<file path="config.mk">
export PLATFORM = asap7
export DESIGN_NAME = regfile_writeback_sequencer
export DESIGN_NICKNAME = d
export VERILOG_FILES = /design/src/rtl/regfile_writeback_sequencer.sv
export SDC_FILE = /design/constraint.sdc
export NUM_CORES = 1
export LEC_CHECK = 0
export BUFFER_PORTS_ARGS = -buffer_cell BUFx4_ASAP7_75t_R
export CAP_MARGIN = 20
export CORE_MARGIN = 1.2
export CORE_UTILIZATION = 50
export CORNER = TC
export CTS_CLUSTER_SIZE = 12
export DETAILED_ROUTE_END_ITERATION = 10
export PLACE_DENSITY = 0.81
export SLEW_MARGIN = 0
export SYNTH_ARGS = -nofsm -noshare
export SYNTH_HDL_FRONTEND = slang
export SYNTH_SLANG_ARGS = --single-unit
export TNS_END_PERCENT = 1
</file>
<file path="constraint.sdc">
# times in ps, capacitances in fF
create_clock -name clock -period 260 [get_ports clock]
set_clock_uncertainty 15 [all_clocks]
set_input_delay 52 -clock clock [delete_from_list [all_inputs] [get_ports clock]]
set_output_delay 52 -clock clock [all_outputs]
set_load 0.5 [all_outputs]
</file>
<file path="src/rtl/regfile_writeback_sequencer.sv">
// Write-side front end of the AVR register file: buffers 8/16-bit write-back requests in a FIFO
// and issues them one byte per clock, flagging read addresses that hit a pending write.
module regfile_writeback_sequencer #(
  parameter int ADDR_W     = 5,
  parameter int DATA_W     = 8,
  parameter int FIFO_DEPTH = 4
) (
  input  logic                clock,
  input  logic                clr_n,
  input  logic                req_valid,
  output logic                req_ready,
  input  logic [ADDR_W-1:0]   req_addr,
  input  logic                req_pair,
  input  logic [2*DATA_W-1:0] req_data,
  output logic [ADDR_W-1:0]   WA,
  output logic [DATA_W-1:0]   WD,
  output logic                RegWrite,
  input  logic [ADDR_W-1:0]   hz_addr,
  output logic                hz_match,
  output logic                busy
);

  localparam int PTR_W = $clog2(FIFO_DEPTH);
  localparam int CNT_W = PTR_W + 1;

  typedef enum logic {
    PH_LO,
    PH_HI
  } phase_t;

  logic [ADDR_W-1:0]   addr_mem [FIFO_DEPTH];
  logic                pair_mem [FIFO_DEPTH];
  logic [2*DATA_W-1:0] data_mem [FIFO_DEPTH];

  logic [PTR_W-1:0]    wr_ptr, rd_ptr;
  logic [CNT_W-1:0]    count;
  phase_t              phase, phase_nx;

  logic                push, pop, empty;
  logic [ADDR_W-1:0]   head_addr;
  logic                head_pair;
  logic [2*DATA_W-1:0] head_data;
  logic [ADDR_W-1:0]   wa_nx;
  logic [DATA_W-1:0]   wd_nx;
  logic                rw_nx;

  assign empty     = (count == '0);
  assign req_ready = (count != CNT_W'(FIFO_DEPTH));
  assign push      = req_valid & req_ready;
  assign busy      = ~empty | RegWrite;

  assign head_addr = addr_mem[rd_ptr];
  assign head_pair = pair_mem[rd_ptr];
  assign head_data = data_mem[rd_ptr];

  // Storage needs no reset: occupancy is tracked by count alone.
  always_ff @(posedge clock) begin
    if (push) begin
      addr_mem[wr_ptr] <= req_addr;
      pair_mem[wr_ptr] <= req_pair;
      data_mem[wr_ptr] <= req_data;
    end
  end

  always_ff @(posedge clock or negedge clr_n) begin
    if (!clr_n) begin
      wr_ptr   <= '0;
      rd_ptr   <= '0;
      count    <= '0;
      phase    <= PH_LO;
      WA       <= '0;
      WD       <= '0;
      RegWrite <= 1'b0;
    end else begin
      if (push) wr_ptr <= wr_ptr + PTR_W'(1);
      if (pop)  rd_ptr <= rd_ptr + PTR_W'(1);
      case ({push, pop})
        2'b10:   count <= count + CNT_W'(1);
        2'b01:   count <= count - CNT_W'(1);
        default: count <= count;
      endcase
      phase    <= phase_nx;
      WA       <= wa_nx;
      WD       <= wd_nx;
      RegWrite <= rw_nx;
    end
  end

  // A pair stays at the FIFO head across both phases and is popped with its high byte.
  always_comb begin
    phase_nx = phase;
    pop      = 1'b0;
    wa_nx    = WA;
    wd_nx    = WD;
    rw_nx    = 1'b0;
    case (phase)
      PH_LO: begin
        if (!empty) begin
          rw_nx = 1'b1;
          wd_nx = head_data[DATA_W-1:0];
          if (head_pair) begin
            wa_nx    = {head_addr[ADDR_W-1:1], 1'b0};
            phase_nx = PH_HI;
          end else begin
            wa_nx = head_addr;
            pop   = 1'b1;
          end
        end
      end
      PH_HI: begin
        rw_nx    = 1'b1;
        wa_nx    = {head_addr[ADDR_W-1:1], 1'b1};
        wd_nx    = head_data[2*DATA_W-1:DATA_W];
        pop      = 1'b1;
        phase_nx = PH_LO;
      end
      default: phase_nx = PH_LO;
    endcase
  end

  always_comb begin : hz_scan
    logic [PTR_W-1:0] off;
    logic             covers;
    hz_match = RegWrite && (WA == hz_addr);
    for (int unsigned i = 0; i < FIFO_DEPTH; i++) begin
      off    = PTR_W'(i) - rd_ptr;
      covers = pair_mem[i] ? (addr_mem[i][ADDR_W-1:1] == hz_addr[ADDR_W-1:1])
                           : (addr_mem[i] == hz_addr);
      if (({1'b0, off} < count) && covers) hz_match = 1'b1;
    end
  end

endmodule

</file>
; ---- After elaboration in Yosys (flattened, before gate mapping)
; Memory sizes are Yosys's and may differ from the RTL's.
; Index checks and enable logic that the tools add are counted.
[word_totals]
regBits = 22
mem_bits_rw = 88
inputBits = 30
output_inout_bits = 17
mem_count = 3
[classes]
addsub = 8
order_cmp = 4
n_eq_ne = 13
muxes = 24
bitwise = 4
n_reduce_logical = 7
[memory_table]
columns = name, words, word_bits, read_ports, rd_clocked_by_memory_dff, wr, line_no
row1 = data_mem, 4, 16, 1, 0, 1, 33  ; logic [2*DATA_W-1:0] data_mem [FIFO_DEPTH];
row2 = addr_mem, 4, 5, 5, 0, 1, 31  ; logic [ADDR_W-1:0] addr_mem [FIFO_DEPTH];
row3 = pair_mem, 4, 1, 5, 0, 1, 32  ; logic pair_mem [FIFO_DEPTH];
[op_table]
columns = op, n
row1 = 5-bit equality test, 5
row2 = 4-bit equality test, 4
row3 = 1-bit 2-to-1 mux, 16
row4 = 8-bit one-hot mux with 2 select lines, 1
row5 = 2-bit by 3-bit less-than comparator with 1-bit output, 4
row6 = 5-bit one-hot mux with 2 select lines, 1
row7 = 8-bit 2-to-1 mux, 1
row8 = 1-bit one-hot mux with 2 select lines, 3
row9 = 3-bit one-hot mux with 2 select lines, 1
row10 = 1-bit logical AND, 5
row11 = 5-bit 2-to-1 mux, 1
row12 = 2-bit by 1-bit adder with 2-bit output (second input constant), 2
row13 = 1-bit by 2-bit subtractor with 2-bit output (first input constant), 2
row14 = 2-bit subtractor (first input constant), 2
row15 = 3-bit by 1-bit adder with 3-bit output (second input constant), 1
row16 = 3-bit zero test, 1
row17 = 3-bit != test (second input constant), 1
row18 = 3-bit by 1-bit subtractor with 3-bit output (second input constant), 1
row19 = 2-bit by 1-bit equality test with 1-bit output (second input constant), 1
row20 = 2-bit equality test (second input constant), 1
row21 = 2-bit != test (second input constant), 1
row22 = 1-bit NOT, 2
row23 = 2-bit nonzero test, 1
row24 = 1-bit AND, 1
row25 = 1-bit bitwise OR, 1

; ---- Longest topological paths before layout
; Gate-level depths: netlist of the first run.
[logic_depth]
word_depth = 7
mapped_depth = 7
mapped_depth_nobuf = 6

; ---- Least setup slack after synthesis of the first run
; No wires, ideal clock.
[synth_path]
path_type = input-to-output
start = input port hz_addr[2]
end = output port hz_match
arrival_time_ps = 214.1
t_required_ps = 193.0
slack_ps = -21.1
cell_stages = 6
n_path_buf = 1
cell_sequence = BUFx2 XNOR2x2 OR4x1 AO221x1 AND3x1 NAND3x1
[synth_via]
elab_chain_cells = 7
[synth_rtl]
columns = element, line_no
row1 = start: declaration, 18  ; input logic [ADDR_W-1:0] hz_addr,
row2 = 5-bit equality test / 4-bit equality test (equally long branches), "128, 127"
row3 = 1-bit 2-to-1 mux, 127  ; covers = pair_mem[i] ? (addr_mem[i][ADDR_W-1:1] == hz_addr[ADDR_W-1:1])
row4 = 1-bit logical AND, 129  ; if (({1'b0, off} < count) && covers) hz_match = 1'b1;
row5 = 1-bit 2-to-1 mux (3 in series), 129
row6 = 1-bit 2-to-1 mux (*), 129
row7 = end: declaration, 19  ; output logic hz_match,
; Mark *: on every way between the ends. The rest lies on a longest branch, timed or not.

; ---- Worst setup path in the final report of the first run
[layout_path]
start = register rd_ptr[1]
end = output port hz_match
[layout_via]
elab_chain_cells = 7
[layout_rtl]
columns = element, line_no
row1 = start: declaration, 35  ; logic [PTR_W-1:0] wr_ptr, rd_ptr;
row2 = start signal: assignment, 76  ; if (pop) rd_ptr <= rd_ptr + PTR_W'(1);
row3 = 1-bit by 2-bit subtractor with 2-bit output, 126  ; off = PTR_W'(i) - rd_ptr;
row4 = 2-bit by 3-bit less-than comparator with 1-bit output, 129
row5 = 1-bit logical AND, 129
row6 = 1-bit 2-to-1 mux (3 in series), 129
row7 = 1-bit 2-to-1 mux (*), 129
; Marked as above.

==> summary.md, run 1 <==
The flow ran to the end, but the final reports show violations. The checks that failed: setup timing. The H-tree generated during clock tree synthesis spans 3 levels. Setup violations remaining at the end of the flow were counted as 109.

Clock-pin slew was measured on the worst setup and hold paths at 32 ps. Detailed placement ended at an HPWL of 1110 um. For the M2 wire length, the log shows 597 um.

The tools report the element type at the critical path end as an output pin. For the clock net sink count, the log shows 110. The sequential share of the synthesized area was 43.0%; the via count of the first global-routing pass was 5329.

The register bit count reported by yosys is 110, and the total detailed-routing wirelength is 1560 um. Data on the critical path is required at its endpoint by 193 ps. The initial detailed-routing violation count is 152, and the final hold violation count is 0. Kind of start point of the critical path: a register.

The run gives 0 as the DRC violations left. The final global-route overflow total is 0, and the placeable core area is 156 um^2. The horizontal die dimension is 15.0 um. In this run the most critical hold path is launched from req_data[1]. In this run the critical register-to-register path is launched from rd_ptr[0].

The critical path is of the reg -> out type. The first global-routing pass estimated 2500 um of wire. The number of max-cap violations was 0; the initial core utilization was 50.9%.

The worst hold path was traced through 3 stages. The final critical-path setup slack is -106 ps, and the leakage power total is 0.0806 uW. For the number of cells produced by synthesis, the log shows 603. The net count of the finished layout is 770. The global-route usage over all layers is 8.55%, and the fraction of synthesis flops using an asynchronous set or reset pin is 20.0%. The total power density per cell area works out to 34100 nW/um^2. At the pin with the least slew margin, the transition time is 109 ps. The run gives -65 ps as the slack of the worst reg-to-reg path. In this run, distinct cell masters in the synthesized netlist total 30. After synthesis, the most frequently instantiated cells are AO21x1_ASAP7_75t_R, NOR2x1_ASAP7_75t_R, DFFHQNx1_ASAP7_75t_R. The area of the die was 224 um^2. Wire segments on M4 add up to 140 um in the final route. The path with the worst hold slack has its endpoint at data_mem[1][1].

At the worst endpoint, the arrival time is 299 ps. The share of the synthesized area in the top cell type is 32.4%. The logs give 79.2 um^2 for the total standard cell area after synthesis and 66.1% for the worst slew margin relative to its limit.

The worst register-to-register path ends at WD[6]. The number of antenna diodes is 0. TritonCTS built the clock tree. The worst path in the final design needs a cycle of 366 ps, including I/O delays and setup. The y dimension of the die is 15.0 um, and the post-detailed-route wirelength per cell is 1.86 um.

The placed instances occupy a cell area of 90.9 um^2. In the finished design, the share of the clock period the worst path needs comes to 141%. The run gives 2730 MHz as the achievable clock frequency. The run gives 773 um as the wire length on M3. By area the synthesized netlist is led by DFFHQNx1_ASAP7_75t_R, AO21x1_ASAP7_75t_R, DFFASRHQNx1_ASAP7_75t_R.

Of the cells placed in the final design, the portion with a size suffix greater than 1 is 35.7%. At the later pin of the worst-skew pair, clock insertion delay measures 68 ps. Setup repair after global routing could not meet its margin everywhere. The congestion estimate from routability-driven global placement came to 0.581. Cells fill 62.4% of the core in the end. Entering global routing, the biggest net connects 41 pins.

The type of the worst min-delay path was in -> reg. The area growth from synthesis to layout is 22.7%. The number of nets with antenna violations after detailed routing is 0, and the count of port buffers added during placement is 46. The first detailed-routing pass ran for 4 iterations. The cell at the root of the clock tree is BUFx4_ASAP7_75t_R. The post-synthesis cell type with the largest combined area is DFFHQNx1_ASAP7_75t_R. The mean area per synthesized cell is 0.131 um^2, and the total number of placement rows is 46. The average vias per placed instance works out to 6.70.

Most frequent cell after synthesis: AO21x1_ASAP7_75t_R. For the worst flop-to-flop path, the logic depth is 9. The worst-case IR drop observed on VDD is 9.68 mV. The count of final max-slew check failures is 0, and the TritonCTS buffer count is 9. After routing the design area is 97.1 um^2.

The longest clock path from root to sink contains 2 buffers. For the number of primary I/O pins, the log shows 47. The via count came out at 5605.

Among all flip-flop cells after synthesis, the most frequent one is DFFHQNx1_ASAP7_75t_R. The Yosys warning count came out at 1. The largest driver fanout on the critical path is 6, and the power after layout is 3310 uW.
==> repair_timing <==
item                                   CTS  global route
setup buffers                            1             4
hold buffers                            24             0
gates resized for setup                 24            23
endpoints found under the hold margin  108             0
setup endpoints to repair              111           115
pin swaps                                3             2
==> power by group <==
group	switching [uW]	leakage [uW]	internal, uW	total (uW)
logic	762	0.0541	1080	1850
clock network	160	0.00235	126	286
registers	210	0.0241	970	1180
total	1130	0.0806	2180	3310
==> sequential cells by signal, summed over array words and instances, names as in the netlist <==
register  count
WA            5
RegWrite      1
rd_ptr        2
addr_mem     20
count         3
pair_mem      4
WD            8
data_mem     64
phase         1
wr_ptr        2
==> critical path: stages (launching register included) <==
cell                     delay [ps]
DFFASRHQNx1_ASAP7_75t_R          90
INVx3_ASAP7_75t_R                26
MAJx2_ASAP7_75t_R                28
AO221x1_ASAP7_75t_R              27
AND3x1_ASAP7_75t_R               28
NAND3x1_ASAP7_75t_R              12
BUFx4f_ASAP7_75t_R               19
==> layer usage <==
layer	global-route usage (%)	share of wire, %
M2	19.6	38
M3	17.4	50
M4	1.85	9.0
M5	2.80	2.8
M6	0	0
M7	0	0
==> area by class of cell <==
type	instances	area, um^2
tie cells	22	0.962
fillers	738	58.5
clock inverters	2	0.146
well taps	92	2.68
inverters	60	2.74
clock buffers	14	1.74
multi-input cells	391	39.3
repair buffers	146	15.6
flip-flops and latches	110	34.0
==> cell usage in the layout (no fill, tap or decap), types with 2 or more instances in the layout <==
| cell | n |
|---|---|
| OAI21x1_ASAP7_75t_R | 8 |
| OR3x1_ASAP7_75t_R | 19 |
| BUFx4f_ASAP7_75t_R | 4 |
| BUFx3_ASAP7_75t_R | 56 |
| BUFx2_ASAP7_75t_R | 26 |
| OA211x2_ASAP7_75t_R | 40 |
| AO21x1_ASAP7_75t_R | 105 |
| OA21x2_ASAP7_75t_R | 9 |
| AO221x1_ASAP7_75t_R | 5 |
| DFFASRHQNx1_ASAP7_75t_R | 22 |
| OR4x1_ASAP7_75t_R | 7 |
| BUFx12f_ASAP7_75t_R | 9 |
| BUFx4_ASAP7_75t_R | 48 |
| MAJx2_ASAP7_75t_R | 2 |
| DFFHQNx1_ASAP7_75t_R | 88 |
| AND3x1_ASAP7_75t_R | 12 |
| NOR2x1_ASAP7_75t_R | 88 |
| BUFx6f_ASAP7_75t_R | 16 |
| OAI22x1_ASAP7_75t_R | 2 |
| XNOR2x2_ASAP7_75t_R | 29 |
| AND3x4_ASAP7_75t_R | 2 |
| NAND2x1_ASAP7_75t_R | 43 |
| INVx2_ASAP7_75t_R | 4 |
| INVx3_ASAP7_75t_R | 4 |
| TIEHIx1_ASAP7_75t_R | 22 |
| INVx1_ASAP7_75t_R | 54 |
| AND2x4_ASAP7_75t_R | 4 |
| OR2x2_ASAP7_75t_R | 8 |
==> per-stage QoR <==
step	setup slack [ps]	setup TNS [ps]	hold WS [ps]	std cells
2_1_floorplan	-15.1	-307	15.8	624
3_3_place_gp	-46.3	-1257	50.2	792
3_5_place_dp	-46.7	-1451	51.1	792
4_1_cts	-110	-1689	12.2	833
5_1_grt	-118	-3570	8.25	837
6_report	-106	-2879	12.8	837
==> how the worst max path moves through the flow <==
| stage | startpoint | to | slack (ps) | depth (start not counted) |
|---|---|---|---|---|
| 2_1_floorplan | rd_ptr[0] | hz_match | -15 | 7 |
| 3_3_place_gp | hz_addr[3] | hz_match | -46 | 7 |
| 3_5_place_dp | hz_addr[3] | hz_match | -47 | 7 |
| 4_1_cts | count[1] | hz_match | -110 | 6 |
| 5_1_grt | rd_ptr[1] | hz_match | -118 | 6 |
| 6_report | rd_ptr[1] | hz_match | -106 | 6 |
==> cell families after synthesis <==
family | share of synthesized area, %
AO/OA/AOI/OAI | 21.7
other | 0.0553
AND/OR/NAND/NOR | 21.2
XOR/XNOR | 5.88
adder cells (fa/ha/maj) | 0.332
flip-flops | 43.0
buffers and inverters | 7.90
No activity file was read; power rests on OpenSTA's default activity.
==> run 2: changes to the inputs <==
MAX_ROUTING_LAYER = M5   (was unset)
==> summary.md, run 2 (synthesis gave the netlist of run 1 again) <==
The largest register by flop count is data_mem. For the count of final max-slew check failures, the log shows 0. The type of the worst min-delay path is in -> reg. In the final layout, the multi-input gates occupy 39.3 um^2. Global routing used 11.3% of the available tracks across all layers. Post-layout net count: 771. The logs give 90.9 um^2 for the total cell area at the placement stage and 50.9% for the initial core utilization. Input and output buffers added on the ports amount to 46. Max-cap violations in this run came to 0. The initial detailed-routing violation count was 111. Data on the critical path is required at its endpoint by 193 ps. The number of primary I/O pins was 47; the final period utilization was 141%. Setup violations remaining at the end of the flow were counted as 109. In this run the worst path has a maximum fanout of 5. In this run the worst setup path begins at count[0]. The post-detailed-route wirelength per cell was 1.89 um; the sum of net half-perimeters after detailed placement was 1130 um. The total detailed-routing wirelength came out at 1590 um. The number of nets with antenna violations after detailed routing is 0. The end point of the critical path was hz_match.

Setup repair after global routing could not meet its margin everywhere. The worst setup path is captured at an output pin. The later-pin clock latency in the skew report is 67 ps, and the total non-filler cell area in the finished layout is 97.8 um^2. 0 antenna diodes ended up in the layout. The logs give 62.9% for the share of the core filled with cells in the final layout and 2730 MHz for the achievable clock frequency. The run gives -106 ps as the final critical-path setup slack. Number of filler instances in the final layout: 732. Summed over all layers, the global routing overflow is 0. The level count of the clock H-tree was 3; the slack of the worst reg-to-reg path was -70 ps. Clock tree synthesis inserted a total of 9 buffers. The register with the most flip-flops in the layout has 64 of them. The worst setup path is of the reg -> out kind. For this run, the detailed router's first-pass iteration total came to 4.

The area growth from synthesis to layout was 23.6%. VDD sags by at most 8.65 mV. The tree is rooted in a BUFx4_ASAP7_75t_R. Placer congestion estimate: 0.629. In the layout the commonest cells are AO21x1_ASAP7_75t_R, NOR2x1_ASAP7_75t_R, DFFHQNx1_ASAP7_75t_R, BUFx3_ASAP7_75t_R, INVx1_ASAP7_75t_R. TritonCTS built the clock tree. DRC violations left: 0. Leakage power total: 0.0816 uW. STA classifies the critical path startpoint as a register.

Using the TritonRoute via totals, the vias-per-cell ratio works out to 6.71. The path depth of the worst reg2reg path came out at 9. The run finished, with violations left. From left edge to right edge, the die measures 15.0 um.

The die covers 224 um^2. In this run the power density over the cells is 34700 nW/um^2. In this run the vertical extent of the chip is 15.0 um. After floorplanning, the core was sized to cover 156 um^2.

The final reports fail on setup timing. The worst slew margin relative to its limit is 67.9%. The routed layout has 5624 vias. Counting along the longest clock path gives a buffer depth of 2. The tools report the final hold violation count as 0. The sequential cells in the finished layout cover a total of 34.0 um^2. The worst register-to-register path ends at WD[6]. The largest net degree at the start of global routing came out at 41. The final critical delay including setup and external delays is 366 ps, and the clock net sink count is 110.

The via count of the first global-routing pass was 5245; the clock transition at the registers of the reported paths was 32 ps. At the pin with the least slew margin, the transition time is 103 ps. In the final layout, the registers with the most flip-flops are data_mem (64), addr_mem (20), WD (8). For the wire length of the first global-routing pass, the log shows 2530 um. For the total number of placement rows, the log shows 46. Leaving out fill and tap cells, the most frequent cell in the layout is AO21x1_ASAP7_75t_R. Cells with a size suffix above 1 make up 35.7% of the layout.

STA puts the critical path data arrival time at 299 ps. The startpoint identified for the worst register-to-register timing path is rd_ptr[0].
run 2: per-stage QoR:
| step | instances | TNS, ps | setup WS [ps] | hold slack, ps | power (uW) |
|---|---|---|---|---|---|
| 3_3_place_gp | 792 | -1265 | -46.4 | 50.2 | 2900 |
| 2_1_floorplan | 624 | -307 | -15.1 | 15.8 | 2550 |
| 4_1_cts | 835 | -1534 | -108 | 10.1 | 3340 |
| 3_5_place_dp | 792 | -1482 | -47.7 | 51.3 | 2930 |
| 5_1_grt | 838 | -3025 | -118 | 6.45 | 3500 |
| 6_report | 838 | -2720 | -106 | 12.3 | 3390 |
run 2: worst min path at each step:
stage                startpoint             end  slack (ps)  cells past startpoint
finish              req_addr[4]  addr_mem[0][4]          12                      3
global route        req_addr[4]  addr_mem[0][4]           6                      3
CTS                 req_addr[4]  addr_mem[0][4]          10                      3
detailed placement        clr_n        count[1]          51                      1
global placement          clr_n        count[1]          50                      1
floorplan                 clr_n        RegWrite          16                      0
run 2: final cells by class:
cell class | count | share of cell area, %
clock buffers | 15 | 2.50
clock inverters | 1 | 0.119
inverters | 60 | 2.80
multi-input cells | 391 | 40.1
flip-flops and latches | 110 | 34.8
well taps | 92 | 2.74
tie cells | 22 | 0.984
repair buffers | 147 | 15.9
run 2: repair_timing:
item	in CTS	in global routing
resized for setup	27	15
endpoints found under the hold margin	108	0
hold buffers	24	0
pin swaps	2	5
setup buffers	3	3
setup endpoints to repair	110	114
run 2: power breakdown:
part,switching [uW],internal [uW],total (uW)
clock,165,190,356
combinational,772,1090,1860
sequential,206,970,1180
total,1140,2250,3390
run 2: routing by layer:
| metal | GRT usage, % | vias up | wire, um |
|---|---|---|---|
| M1 | - | 2244 | - |
| M2 | 20.4 | 3077 | 630 |
| M3 | 17.5 | 266 | 792 |
| M4 | 1.57 | 37 | 123 |
| M5 | 2.69 | 0 | 39 |
| M6 | - | 0 | 0 |
| M7 | - | - | 0 |
run 2: critical path, cell delays in order, from the launching register on:
cell and delay (ps):
DFFASRHQNx1_ASAP7_75t_R 81, AO21x1_ASAP7_75t_R 35, AO221x1_ASAP7_75t_R 31, AO221x1_ASAP7_75t_R 31
AND3x1_ASAP7_75t_R 19, NAND3x1_ASAP7_75t_R 14, BUFx4f_ASAP7_75t_R 20
